--- config.mk ---
export PLATFORM = asap7
export DESIGN_NAME = dither_sequencer
export DESIGN_NICKNAME = d
export VERILOG_FILES = /design/src/rtl/dither_sequencer.sv
export SDC_FILE = /design/constraint.sdc
export NUM_CORES = 1
export LEC_CHECK = 0
export BUFFER_PORTS_ARGS = -buffer_cell BUFx2_ASAP7_75t_R
export CORE_MARGIN = 1
export CORE_UTILIZATION = 25
export CORNER = WC
export DETAILED_ROUTE_END_ITERATION = 8
export PLACE_DENSITY = 0.44
export SYNTH_ARGS = -nofsm -noshare
export SYNTH_HDL_FRONTEND = slang
export SYNTH_SLANG_ARGS = --single-unit
--- constraint.sdc ---
# times in ps, capacitances in fF
create_clock -name clk -period 1250 [get_ports clk]
set_input_delay 62.5 -clock clk [delete_from_list [all_inputs] [get_ports clk]]
set_output_delay 62.5 -clock clk [all_outputs]
set_load 5 [all_outputs]
--- src/rtl/dither_sequencer.sv ---
// Floyd-Steinberg dithering sequencer driving a single-port frame-buffer RAM.
// Pixels are walked in raster order: quantise the current pixel, then spread
// the error to the E, SW, S, SE neighbours that lie inside the frame.
module dither_sequencer #(
  parameter int unsigned IMAGEX   = 64,
  parameter int unsigned IMAGEY   = 64,
  parameter int unsigned RGB_SIZE = 8,
  parameter int unsigned ADDR_W   = $clog2(IMAGEX * IMAGEY)
) (
  input  logic                clk,
  input  logic                rst,
  input  logic                start,
  input  logic [RGB_SIZE-1:0] cfg_threshold,
  output logic                busy,
  output logic                done,
  output logic [ADDR_W-1:0]   mem_addr,
  output logic                mem_rd_en,
  output logic                mem_wr_en,
  output logic [RGB_SIZE-1:0] mem_wdata,
  input  logic [RGB_SIZE-1:0] mem_rdata
);

  localparam int unsigned XW     = (IMAGEX > 1) ? $clog2(IMAGEX) : 1;
  localparam int unsigned YW     = (IMAGEY > 1) ? $clog2(IMAGEY) : 1;
  localparam int unsigned ERR_W  = RGB_SIZE + 1;
  localparam int unsigned PROD_W = ERR_W + 4;
  localparam int unsigned SUM_W  = RGB_SIZE + 2;

  typedef enum logic [3:0] {
    IDLE, RD_CUR, WR_CUR, RD_E, WR_E, RD_SW, WR_SW,
    RD_S, WR_S, RD_SE, WR_SE, ADV, DONE
  } state_t;

  state_t                    state, state_nxt;
  logic [XW-1:0]             x;
  logic [YW-1:0]             y;
  logic signed [ERR_W-1:0]   err;
  logic [RGB_SIZE-1:0]       thr;
  logic                      start_q;

  logic                      start_go;
  logic                      x_first, x_last, y_last, last_px;
  logic                      v_e, v_sw, v_s, v_se;
  state_t                    after_cur, after_e, after_sw, after_s;
  logic [ADDR_W-1:0]         cur_addr, addr_e, addr_sw, addr_s, addr_se;
  logic [RGB_SIZE-1:0]       quant_c;
  logic signed [ERR_W-1:0]   err_nxt_c;
  logic signed [PROD_W-1:0]  weight_c, prod_c, shift_c;
  logic signed [SUM_W-1:0]   sum_c;
  logic [RGB_SIZE-1:0]       nb_data_c;

  // Only a rising start seen in IDLE launches a pass; a held start does not retrigger.
  assign start_go = start && !start_q;

  // Position flags, neighbour validity and neighbour addresses.
  assign x_first  = (x == '0);
  assign x_last   = (x == XW'(IMAGEX - 1));
  assign y_last   = (y == YW'(IMAGEY - 1));
  assign last_px  = x_last && y_last;
  assign v_e      = !x_last;
  assign v_sw     = !y_last && !x_first;
  assign v_s      = !y_last;
  assign v_se     = !y_last && !x_last;
  assign cur_addr = ADDR_W'({y, x});
  assign addr_e   = cur_addr + ADDR_W'(1);
  assign addr_sw  = cur_addr + ADDR_W'(IMAGEX - 1);
  assign addr_s   = cur_addr + ADDR_W'(IMAGEX);
  assign addr_se  = cur_addr + ADDR_W'(IMAGEX + 1);

  // Skip chain: each point jumps to the next in-bounds neighbour, else ADV.
  assign after_s   = v_se ? RD_SE : ADV;
  assign after_sw  = v_s  ? RD_S  : after_s;
  assign after_e   = v_sw ? RD_SW : after_sw;
  assign after_cur = v_e  ? RD_E  : after_e;

  // Quantisation of the current pixel and its signed error.
  assign quant_c   = (mem_rdata >= thr) ? '1 : '0;
  assign err_nxt_c = $signed({1'b0, mem_rdata}) - $signed({1'b0, quant_c});

  // Weighted error diffusion into a neighbour, saturated to the pixel range.
  always_comb begin
    weight_c = '0;
    case (state)
      WR_E:    weight_c = PROD_W'(7);
      WR_SW:   weight_c = PROD_W'(3);
      WR_S:    weight_c = PROD_W'(5);
      WR_SE:   weight_c = PROD_W'(1);
      default: weight_c = '0;
    endcase
    prod_c  = PROD_W'(err) * weight_c;
    shift_c = prod_c >>> 4;
    sum_c   = SUM_W'(shift_c) + $signed({2'b00, mem_rdata});
    if (sum_c[SUM_W-1])      nb_data_c = '0;
    else if (sum_c[SUM_W-2]) nb_data_c = '1;
    else                     nb_data_c = sum_c[RGB_SIZE-1:0];
  end

  // State register.
  always_ff @(posedge clk) begin
    if (rst) state <= IDLE;
    else     state <= state_nxt;
  end

  // Next-state and RAM/handshake decode.
  always_comb begin
    state_nxt = state;
    busy      = 1'b0;
    done      = 1'b0;
    mem_rd_en = 1'b0;
    mem_wr_en = 1'b0;
    mem_addr  = '0;
    mem_wdata = '0;
    case (state)
      IDLE:   if (start_go) state_nxt = RD_CUR;
      RD_CUR: begin busy = 1'b1; mem_rd_en = 1'b1; mem_addr = cur_addr; state_nxt = WR_CUR; end
      WR_CUR: begin
        busy = 1'b1; mem_wr_en = 1'b1; mem_addr = cur_addr;
        mem_wdata = quant_c; state_nxt = after_cur;
      end
      RD_E:   begin busy = 1'b1; mem_rd_en = 1'b1; mem_addr = addr_e; state_nxt = WR_E; end
      WR_E:   begin
        busy = 1'b1; mem_wr_en = 1'b1; mem_addr = addr_e;
        mem_wdata = nb_data_c; state_nxt = after_e;
      end
      RD_SW:  begin busy = 1'b1; mem_rd_en = 1'b1; mem_addr = addr_sw; state_nxt = WR_SW; end
      WR_SW:  begin
        busy = 1'b1; mem_wr_en = 1'b1; mem_addr = addr_sw;
        mem_wdata = nb_data_c; state_nxt = after_sw;
      end
      RD_S:   begin busy = 1'b1; mem_rd_en = 1'b1; mem_addr = addr_s; state_nxt = WR_S; end
      WR_S:   begin
        busy = 1'b1; mem_wr_en = 1'b1; mem_addr = addr_s;
        mem_wdata = nb_data_c; state_nxt = after_s;
      end
      RD_SE:  begin busy = 1'b1; mem_rd_en = 1'b1; mem_addr = addr_se; state_nxt = WR_SE; end
      WR_SE:  begin
        busy = 1'b1; mem_wr_en = 1'b1; mem_addr = addr_se;
        mem_wdata = nb_data_c; state_nxt = ADV;
      end
      ADV:    begin busy = 1'b1; state_nxt = last_px ? DONE : RD_CUR; end
      DONE:   begin done = 1'b1; state_nxt = IDLE; end
      default: state_nxt = IDLE;
    endcase
  end

  // Pixel position, latched threshold, carried error and start edge history.
  always_ff @(posedge clk) begin
    if (rst) begin
      x       <= '0;
      y       <= '0;
      err     <= '0;
      thr     <= '0;
      start_q <= 1'b0;
    end else begin
      start_q <= start;
      if (state == IDLE && start_go) begin
        thr <= cfg_threshold;
        x   <= '0;
        y   <= '0;
      end
      if (state == WR_CUR) err <= err_nxt_c;
      if (state == ADV && !last_px) begin
        if (x_last) begin
          x <= '0;
          y <= y + YW'(1);
        end else begin
          x <= x + XW'(1);
        end
      end
    end
  end

endmodule

==> run_results.csv, run 1 <==
group,metric,value,unit
synth,yosysTopAreaCell,"DFFHQNx1",
clock_tree,clkLatencyLatePin,83,ps
detailed_routing,drt_iter0_markers,129,
clock_tree,cts.sink_count,34,
detailed_routing,vias,4974,
placed_design,place.port_buffers,42,
synth,yosysUniqueCellTypes,45,
critical_path,endpoint_kind,"primary output",
critical_path,critPathMaxFanout,6,
critical_path,rrSetupSlack,608,ps
sta,fin_hold_ws,12.7,ps
grt,grt_pass1_vias,4466,
synth,synth_top_area_share,15.8,%
sta,hold_violations,0,
critical_path,max_stage_delay,108,ps
grt,grt_pass1_wl,2290,µm
synth,ys_seq_area_share,15.8,%
cells_and_area,fin_util,27.7,%
floorplanning,die_x,17.9,µm
power_and_ir_drop,pwr-share-comb,32.4,%
synth,ys_seq_elements,34,
floorplanning,die_y,17.9,µm
power_and_ir_drop,p_seq_share,41.3,%
placed_design,dpl.hpwl,1170,µm
critical_path,crit_chain,"BUFx3 -> NAND2x1 -> OR3x1 -> OR3x1 -> INVx1 -> FAx1 -> BUFx3 -> XNOR2x2 -> AND2x2 -> AO221x1 -> OR4x1 -> MAJx2 -> MAJx2 -> INVx2 -> FAx1 -> MAJx2 -> AO221x2 -> AO21x2 -> AO21x1 -> AO21x2 -> BUFx3",
job,drv_cap,0,
power_and_ir_drop,total_power,0.0704,mW
grt,overflow,0,
placed_design,place.gp.congestion,0.562,
clock_tree,cts_buffers,5,
sta,finalSetupTns,0,ps
power_and_ir_drop,sw_frac_of_total,32.2,%
cells_and_area,layout_commonest_cell,"BUFx2",
clock_tree,clkTransAtPathRegs,35,ps
outcome,outcome,"complete, no violations",
sta,setup_viol,0,
grt,grt_max_degree,24,
worst_hold_path,min_from,"start",
synth,syn-num-nets,583,
synth,ys_warn_count,1,
critical_path,reg2reg_from,"y[0]",
clock_tree,cts_hold_buf,0,
floorplanning,core-area,248,µm²
power_and_ir_drop,vdd_drop_max,0.287,mV
worst_hold_path,min_to,"start_q",
critical_path,crit_family,"adder cells",
critical_path,cp.required,1188,ps
synth,synth.avg_cell_area,0.113,µm²
detailed_routing,via_per_inst,7.12,
worst_hold_path,hold_path_depth,2,
synth,syn-cell-area,62.8,µm²
floorplanning,start_util,25.4,%
cells_and_area,most-common-layout-cells,"BUFx2 (59), INVx1 (52), NAND2x1 (39)",
clock_tree,h-tree-depth,2,
clock_tree,cts_tree,"built",
detailed_routing,drcViolationCount,0,
worst_hold_path,hold_path_class,"primary input to flop",
floorplanning,die_area,319,µm²
synth,syn_inst,554,
critical_path,cp_slowest_cell,"DFFHQNx1",
clock_tree,clock_path_buffers,2,
sta,slew_headroom,23.7,%
sta,maxSlewViolCount,0,
critical_path,cp.arrival,1147,ps
power_and_ir_drop,p_sw,0.0227,mW
power_and_ir_drop,p_per_area,1030,mW/mm²
cells_and_area,area_growth,9.10,%
floorplanning,io_pins,43,
sta,tightest_slew,244,ps
detailed_routing,antenna_left,0,
sta,period_needed,1210,ps
cells_and_area,diodes,0,
power_and_ir_drop,power_leakage,970,nW
sta,fin_skew,5.35,ps
detailed_routing,routedWlPerCell,2.13,µm
critical_path,critPathLaunchType,"flop",
sta,setup_ws,40.4,ps
critical_path,path_class,"flop to primary output",
grt,grt_use_total,5.53,%
sta,rsz0062_at_grt,"yes",
synth,async_flop_share,0,%
critical_path,rr_worst_depth,10,
synth,yosys_most_used_dff,"DFFHQNx1",
critical_path,path_buf_inv,5,
cells_and_area,fin_nets,611,
critical_path,timing.rr.end,"x[5]",
detailed_routing,drt_wl_total,1490,µm
clock_tree,clockRootBuffer,"BUFx4",
sta,timing.fmax,827,MHz
floorplanning,fp-row-count,58,
placed_design,place_ws,8.68,ps
synth,synth.area.top_cells,"DFFHQNx1 (16%), XNOR2x2 (9.2%), OA21x2 (6.2%)",
cells_and_area,drive_gt1_share,46.0,%
power_and_ir_drop,p_int,0.0468,mW
sta,min_period_over_period,96.8,%
power_and_ir_drop,clkPwrFrac,26.3,%
detailed_routing,dr.pass1.iters,5,
power groups by stage:
stage	sequential [mW]	clock [mW]	combinational [mW]
floorplan	0.0296	0	0.0201
global placement	0.0301	0	0.0226
detailed placement	0.0301	0	0.0226
CTS	0.0291	0.0193	0.0227
global route	0.0292	0.0200	0.0240
finish	0.0291	0.0185	0.0228
state kept, by name, summed over array words and instances, names as in the netlist:
| register | cells |
|---|---|
| x | 6 |
| err | 9 |
| y | 6 |
| start_q | 1 |
| state | 4 |
| thr | 8 |
final cells by class:
cell class | count | area (µm²)
fillers | 1204 | 179
repair buffers | 70 | 5.26
flip-flops and latches | 34 | 9.91
multi-input cells | 416 | 46.7
inverters | 55 | 2.45
well taps | 116 | 3.38
clock buffers | 8 | 0.860
layer usage:
metal	vias to the layer above	wire [µm]	GRT usage [%]	share of wire (%)
M1	1942	-	-	-
M3	160	743	10.9	50
M4	44	52	1.05	3.5
M7	-	0	0	0
M5	0	37	1.32	2.5
M2	2828	652	13.6	44
M6	0	0	0	0
stage by stage:
step	std cells	instance area, µm²
global placement	674	66.2
floorplan	554	62.8
global route	699	68.5
detailed placement	674	66.2
finish	699	68.5
CTS	694	68.0
worst register-to-register path, stage delays in order, from the launching register on:
cell	delay (ps)
DFFHQNx1	145
OR3x1	65
OR3x1	54
NOR2x1	36
AND2x2	48
OR3x1	87
NAND2x1	65
INVx1	25
OA21x2	39
OR3x1	44
INVx1	14
worst max-delay path by stage:
stage,from,end,depth (start not counted)
floorplan,state[2],mem_wdata[0],21
global placement,state[3],mem_wdata[0],19
detailed placement,state[3],mem_wdata[5],19
CTS,state[2],mem_wdata[5],22
global route,state[3],mem_wdata[7],21
finish,state[3],mem_wdata[5],21
synth_stat cells (3+ instances only):
cell type / count
AND2x2: 30
AND3x1: 18
AND4x1: 9
AO21x1: 35
AO21x2: 7
AO221x1: 10
AO22x1: 8
AO32x1: 5
AOI21x1: 8
BUFx2: 42
BUFx3: 3
BUFx6f: 3
DFFHQNx1: 34
FAx1: 10
INVx1: 53
MAJx2: 16
NAND2x1: 39
NAND3x1: 3
NOR2x1: 27
OA211x2: 23
OA21x2: 38
OA22x2: 3
OAI21x1: 5
OAI22x1: 4
OR2x2: 17
OR3x1: 34
OR4x1: 5
XNOR2x2: 36
XOR2x2: 6
cells by family (layout without fill, tap and decap cells):
family / Yosys count / in the layout / share of synthesized area [%]
compound gates: 159 / 159 / 29.2
xor+xnor: 44 / 44 / 11.3
fa+ha+maj: 26 / 26 / 6.59
buf+inv: 104 / 133 / 10.1
flops: 34 / 34 / 15.8
simple gates: 187 / 187 / 27.1
what timing repair did:
action / 4_1_cts / 5_1_grt
setup endpoints to repair: 8 / 8
pin swaps: 3 / 10
resized for setup: 0 / 9
setup buffers: 12 / 5
No activity file was read; power rests on OpenSTA's default activity.
==> run 2: changes to the inputs <==
--- a/config.mk
+++ b/config.mk
@@ -11,6 +11,7 @@
 export CORNER = WC
 export DETAILED_ROUTE_END_ITERATION = 8
 export PLACE_DENSITY = 0.44
+export REMOVE_ABC_BUFFERS = 1
 export SYNTH_ARGS = -nofsm -noshare
 export SYNTH_HDL_FRONTEND = slang
 export SYNTH_SLANG_ARGS = --single-unit
==> run 2 against run 1 <==
Compared with the run above:
- non-clock buffer count decreased by 1
- count of clock-buffer cells in the layout down 2
- clock power down 8%
- critical path type unchanged
==> run_results.csv, run 2 (same netlist as run 1, synthesis figures left out) <==
group,metric,value,unit
worst_hold_path,min_from,"start",
detailed_routing,wl_m4,66,µm
placed_design,place.port_buffers,42,
detailed_routing,wl_m2,648,µm
floorplanning,core-area,248,µm²
sta,maxSlewViolCount,0,
critical_path,cp.arrival,1142,ps
detailed_routing,routedWlPerCell,2.14,µm
clock_tree,cts_buffers,5,
sta,tightest_slew,224,ps
sta,rsz0062_at_grt,"no",
power_and_ir_drop,clkPwrFrac,24.7,%
cells_and_area,most-common-layout-cells,"BUFx2 (54), INVx1 (52), OA21x2 (38), NAND2x1 (38), XNOR2x2 (36)",
cells_and_area,drive_gt1_share,46.0,%
critical_path,crit_family,"adder cells",
critical_path,critPathMaxFanout,6,
sta,slew_headroom,30.1,%
floorplanning,die_area,319,µm²
detailed_routing,via_per_inst,6.90,
clock_tree,h-tree-depth,2,
detailed_routing,drt_wl_total,1490,µm
sta,hold_violations,0,
sta,finalSetupTns,0,ps
sta,setup_viol,0,
critical_path,path_buf_inv,4,
placed_design,dpl.hpwl,1170,µm
clock_tree,clockRootBuffer,"BUFx4",
critical_path,rr_worst_depth,10,
critical_path,timing.rr.end,"x[5]",
critical_path,worstSetupEndpoint,"mem_wdata[2]",
grt,grt_pass1_vias,4632,
critical_path,crit_chain,"BUFx3 -> XOR2x2 -> NAND2x2 -> OR3x1 -> XNOR2x2 -> FAx1 -> BUFx3 -> XNOR2x2 -> AND2x2 -> AO221x1 -> OR4x1 -> MAJx2 -> MAJx2 -> INVx2 -> FAx1 -> MAJx2 -> AO221x2 -> AO21x2 -> AO21x1 -> AO21x2 -> BUFx3",
critical_path,reg2reg_from,"y[0]",
critical_path,critPathLaunchType,"flop",
job,drv_cap,0,
floorplanning,start_util,25.4,%
critical_path,cp_num_cells,21,
floorplanning,die_x,17.9,µm
detailed_routing,vias,4818,
clock_tree,clkLatencyLatePin,81,ps
cells_and_area,postLayoutCellArea,68.6,µm²
critical_path,cp.required,1188,ps
clock_tree,cts.sink_count,34,
detailed_routing,top_layer,"M5",
floorplanning,fp-row-count,58,
grt,grt_max_degree,23,
power_and_ir_drop,vdd_drop_max,0.331,mV
critical_path,endpoint_kind,"primary output",
power_and_ir_drop,power_leakage,976,nW
cells_and_area,area_growth,9.17,%
detailed_routing,antenna_left,0,
sta,setup_ws,45.4,ps
floorplanning,die_y,17.9,µm
detailed_routing,drcViolationCount,0,
floorplanning,io_pins,43,
placed_design,place.gp.congestion,0.532,
power_and_ir_drop,p_int,0.0451,mW
critical_path,worstSetupStartpoint,"state[3]",
clock_tree,cts_hold_buf,0,
critical_path,path_class,"flop to primary output",
grt,overflow,0,
power_and_ir_drop,p_per_area,1010,mW/mm²
power_and_ir_drop,p_seq_share,42.0,%
sta,fin_hold_ws,14.3,ps
worst_hold_path,hold_path_class,"primary input to flop",
grt,grt_use_total,5.66,%
detailed_routing,drt_iter0_markers,85,
cells_and_area,top_regs,"err: 9 flops, thr: 8 flops",
clock_tree,clock_path_buffers,2,
power_and_ir_drop,sw_frac_of_total,33.2,%
cells_and_area,diodes,0,
detailed_routing,dr.pass1.iters,3,
cells_and_area,layout_commonest_cell,"BUFx2",
clock_tree,cts_tree,"built",
cells_and_area,largest_reg_flops,9,
critical_path,cp_slowest_cell,"DFFHQNx1",
critical_path,rrSetupSlack,598,ps
grt,grt_pass1_wl,2360,µm
power_and_ir_drop,pwr-share-comb,33.2,%
outcome,outcome,"complete, no violations",
critical_path,max_stage_delay,91,ps
sta,period_needed,1205,ps
placed_design,postPlaceCellArea,66.0,µm²
sta,timing.fmax,830,MHz
sta,fin_skew,5.15,ps
clock_tree,clkTransAtPathRegs,36,ps
sta,min_period_over_period,96.4,%
cells_and_area,fin_nets,610,
detailed_routing,wl_m3,742,µm
cells_and_area,regMostFlops,"err",
power_and_ir_drop,p_sw,0.0229,mW
placed_design,place_ws,27.4,ps
run 2: changes by cell type in the layout (fill, tap and decap cells not counted), sizes merged:
cell / previous run / this run
INV: 55 / 57
BUF: 78 / 75
run 2: routing by layer:
layer,global-route usage (%),up-vias
M1,-,1942
M4,0.974,30
M5,1.43,0
M7,0,-
M3,11.6,175
M2,13.4,2671
M6,0,0
run 2: timing repair:
item                                    4_1_cts  5_1_grt
resized for setup                             2       12
pin swaps                                     3        9
setup buffers                                11        8
gates cloned                                  0        0
endpoints found under the setup margin        8        8
run 2: worst min-delay path by stage:
| stage | cells after the start | slack, ps | endpoint |
|---|---|---|---|
| after global routing | 2 | 9 | start_q |
| after floorplan | 1 | 54 | x[1] |
| after detailed placement | 2 | 104 | start_q |
| after global placement | 2 | 105 | start_q |
| after CTS | 2 | 11 | start_q |
| final | 2 | 14 | start_q |
run 2: area by class of cell:
class	count	area, µm²
fillers	1199	179
inverters	55	2.45
clock inverters	2	0.146
repair buffers	69	5.34
flip-flops and latches	34	9.91
well taps	116	3.38
multi-input cells	416	46.7
clock buffers	6	0.627
run 2: power groups by stage:
stage	Combinational (mW)	Sequential, mW	Clock [mW]
final	0.0229	0.0290	0.0171
after global routing	0.0242	0.0291	0.0183
after detailed placement	0.0225	0.0301	0
after floorplan	0.0169	0.0304	0
after global placement	0.0224	0.0301	0
after CTS	0.0227	0.0290	0.0176
run 2: per-stage QoR:
step | power, mW | instances | utilization (%)
detailed placement | 0.0526 | 671 | 26.6
finish | 0.0690 | 698 | 27.7
global placement | 0.0525 | 671 | 26.6
CTS | 0.0693 | 690 | 27.3
global route | 0.0716 | 698 | 27.7
floorplan | 0.0473 | 505 | -
==> run 3: changes to the inputs <==
--- a/config.mk
+++ b/config.mk
@@ -5,6 +5,7 @@
 export SDC_FILE = /design/constraint.sdc
 export NUM_CORES = 1
 export LEC_CHECK = 0
+export ABC_AREA = 1
 export BUFFER_PORTS_ARGS = -buffer_cell BUFx2_ASAP7_75t_R
 export CORE_MARGIN = 1
 export CORE_UTILIZATION = 25
==> run 3 against run 2 <==
Compared with the run above:
- clock power increased by 16%
- critical endpoint is now mem_wdata[6]
- first-iteration DRC count decreased by 66%
- clock skew increased by 0.25 ps
- count of clock-buffer cells in the layout increased by 1
- utilization increased by 0.78 points
- highest routed layer unchanged
- die area decreased by 1.1%
- critical path type unchanged
- cell area increased by 2.1%
- total power increased by 0.42%
- hold slack got worse by 1.4 ps
- sequential share of layout area decreased by 0.28 points
- non-clock buffer count increased by 1
- largest cell class unchanged
==> run_results.csv, run 3 <==
group,metric,value,unit
cells_and_area,top_regs,"err: 9 flops, thr: 8 flops",
floorplanning,die_x,17.8,µm
cells_and_area,layout_commonest_cell,"INVx1",
sta,setup_ws,63.0,ps
detailed_routing,routedWlPerCell,1.89,µm
synth,synth-compound-area-share,32.3,%
sta,slew_headroom,19.6,%
synth,async_flop_share,0,%
critical_path,path_buf_inv,6,
synth,synth.most_common_cell,"INVx1",
floorplanning,start_util,25.2,%
floorplanning,core-area,246,µm²
cells_and_area,regArea,9.93,µm²
synth,synth_comb_area_leader,"compound AO/OA/AOI/OAI gates",
floorplanning,die_y,17.8,µm
detailed_routing,drcViolationCount,0,
floorplanning,fp-row-count,58,
critical_path,path_class,"flop to primary output",
sta,setup_viol,0,
synth,ys_seq_area_share,16.0,%
grt,grt_max_degree,25,
power_and_ir_drop,vdd_drop_max,0.348,mV
critical_path,cp_slowest_cell,"DFFHQNx2",
synth,syn_inst,562,
grt,grt_pass1_vias,4640,
sta,period_needed,1187,ps
critical_path,crit_chain,"XNOR2x2 -> NOR2x2 -> NAND2x2 -> XOR2x2 -> FAx1 -> BUFx3 -> NOR2x1 -> INVx1 -> MAJx2 -> OA21x2 -> FAx1 -> AND2x2 -> INVx2 -> OAI21x1 -> OAI21x1 -> INVx2 -> FAx1 -> INVx1 -> NAND2x1 -> AOI21x1 -> AOI21x1 -> AO21x2 -> OAI21x1 -> BUFx3",
grt,grt_use_total,5.38,%
cells_and_area,multi_input_area,46.2,µm²
placed_design,dpl.hpwl,1140,µm
clock_tree,clkLatencyLatePin,81,ps
clock_tree,clkTransAtPathRegs,32,ps
floorplanning,io_pins,43,
sta,min_period_over_period,95.0,%
detailed_routing,vias,4818,
synth,synth_top_area_share,16.0,%
cells_and_area,area_growth,12.8,%
synth,yosysTopAreaCell,"DFFHQNx1",
critical_path,critPathMaxFanout,8,
cells_and_area,diodes,0,
clock_tree,cts_tree,"built",
synth,synth.avg_cell_area,0.110,µm²
clock_tree,h-tree-depth,2,
sta,tightest_slew,257,ps
critical_path,endpoint_kind,"primary output",
synth,ys_warn_count,1,
power_and_ir_drop,power_leakage,977,nW
sta,fin_skew,5.40,ps
sta,rsz0062_at_grt,"no",
critical_path,crit_family,"adder cells",
cells_and_area,drive_gt1_share,36.0,%
outcome,outcome,"complete, no violations",
synth,synth.area.top_cells,"DFFHQNx1 (16%), XOR2x2 (8.5%), AOI21x1 (7.9%)",
synth,yosysUniqueCellTypes,33,
detailed_routing,antenna_left,0,
cells_and_area,largest_reg_flops,9,
detailed_routing,drt_iter0_markers,29,
sta,finalSetupTns,0,ps
job,drv_cap,0,
grt,grt_pass1_wl,2280,µm
critical_path,critPathLaunchType,"flop",
cells_and_area,most-common-layout-cells,"INVx1 (85), BUFx2 (57), NAND2x1 (42), AOI21x1 (42), NOR2x1 (40)",
clock_tree,cts.sink_count,34,
synth,yosys_most_used_dff,"DFFHQNx1",
synth,syn-cell-area,62.1,µm²
critical_path,cp.arrival,1125,ps
detailed_routing,dr.pass1.iters,3,
sta,timing.fmax,842,MHz
sta,hold_violations,0,
cells_and_area,fillers,1196,
cells_and_area,fin_nets,643,
clock_tree,clock_path_buffers,2,
synth,synthSimpleGateAreaFrac,27.6,%
cells_and_area,fin_util,28.5,%
placed_design,place.port_buffers,42,
synth,ys_seq_elements,34,
detailed_routing,drt_wl_total,1380,µm
synth,synthAdderAreaFrac,3.92,%
placed_design,place.gp.congestion,0.551,
worst_hold_path,hold_path_class,"primary input to flop",
grt,overflow,0,
floorplanning,die_area,315,µm²
clock_tree,cts_buffers,5,
synth,synthTopCellsByCount,"INVx1 (87), NAND2x1 (46), AOI21x1 (42)",
clock_tree,clockRootBuffer,"BUFx4",
placed_design,place_ws,-2.27,ps
detailed_routing,via_per_inst,6.60,
sta,maxSlewViolCount,0,
synth,yosys.area_share.xor_xnor,10.1,%
critical_path,max_stage_delay,117,ps
critical_path,cp.required,1188,ps
cells_and_area,regMostFlops,"err",
power_and_ir_drop,p_per_area,990,mW/mm²
run 3: cell types whose count changed after synthesis, sizes merged, moves of 10 or more:
cell / previous run / this run
NAND2: 40 / 50
OR3: 34 / 2
AOI21: 8 / 42
BUF: 49 / 25
XOR2: 6 / 33
OA211: 23 / 8
AO21: 42 / 32
AND3: 18 / 32
OAI21: 5 / 38
OR2: 17 / 4
NOR2: 27 / 45
MAJ: 16 / 3
XNOR2: 38 / 6
INV: 55 / 93
run 3: stage by stage:
step                      std cells  hold slack (ps)  cell area, µm²  power, mW
final                           730             12.9            70.0     0.0693
after global routing            730             6.89            70.0     0.0717
after floorplan                 537             53.8            60.0     0.0452
after global placement          699             99.1            66.7     0.0501
after CTS                       723             9.08            69.2     0.0697
after detailed placement        699             98.2            66.7     0.0501
run 3: final timing paths:
kind | start | cells after the start | to | slack, ps
worst max-delay path | state[3] | 24 | mem_wdata[6] | 63
worst min-delay path | start | 2 | start_q | 13
worst max register to register | state[3] | 8 | state[1] | 682
worst min register to register | err[8] | 2 | err[8] | 99
run 3: logic make-up (layout without fill, tap and decap cells):
logic type,Yosys count,after routing
buffers and inverters,118,170
xor gates and xnor gates,39,39
and+or+nand+nor,178,178
DFF,34,34
AOI/OAI and AO/OA,180,180
adders and majority gates,13,13
run 3: power breakdown:
| group | switching, mW | internal [mW] | leakage (nW) |
|---|---|---|---|
| sequential | 0.000842 | 0.0274 | 89.2 |
| combinational | 0.0119 | 0.00848 | 871 |
| clock | 0.00892 | 0.0109 | 16.7 |
| total | 0.0216 | 0.0467 | 977 |
run 3: layer usage:
layer | vias up | routed length, µm | global-route usage [%]
M1 | 1935 | - | -
M2 | 2665 | 585 | 12.5
M3 | 177 | 707 | 11.4
M4 | 41 | 48 | 0.675
M5 | 0 | 37 | 1.37
M6 | 0 | 0 | 0
M7 | - | 0 | 0
run 3: area by class of cell:
| class | instances | area share, % |
|---|---|---|
| Inverter | 93 | 6.02 |
| Tap cell | 116 | 4.83 |
| Timing Repair Buffer | 70 | 7.73 |
| Multi-Input combinational cell | 410 | 65.9 |
| Clock buffer | 7 | 1.31 |
| Sequential cell | 34 | 14.2 |
run 3: what timing repair did:
item,in CTS,in global routing
endpoints found under the setup margin,8,8
hold buffers,0,0
resized for setup,4,13
pin swaps,7,14
setup buffers,17,7
hold endpoints to repair,0,0
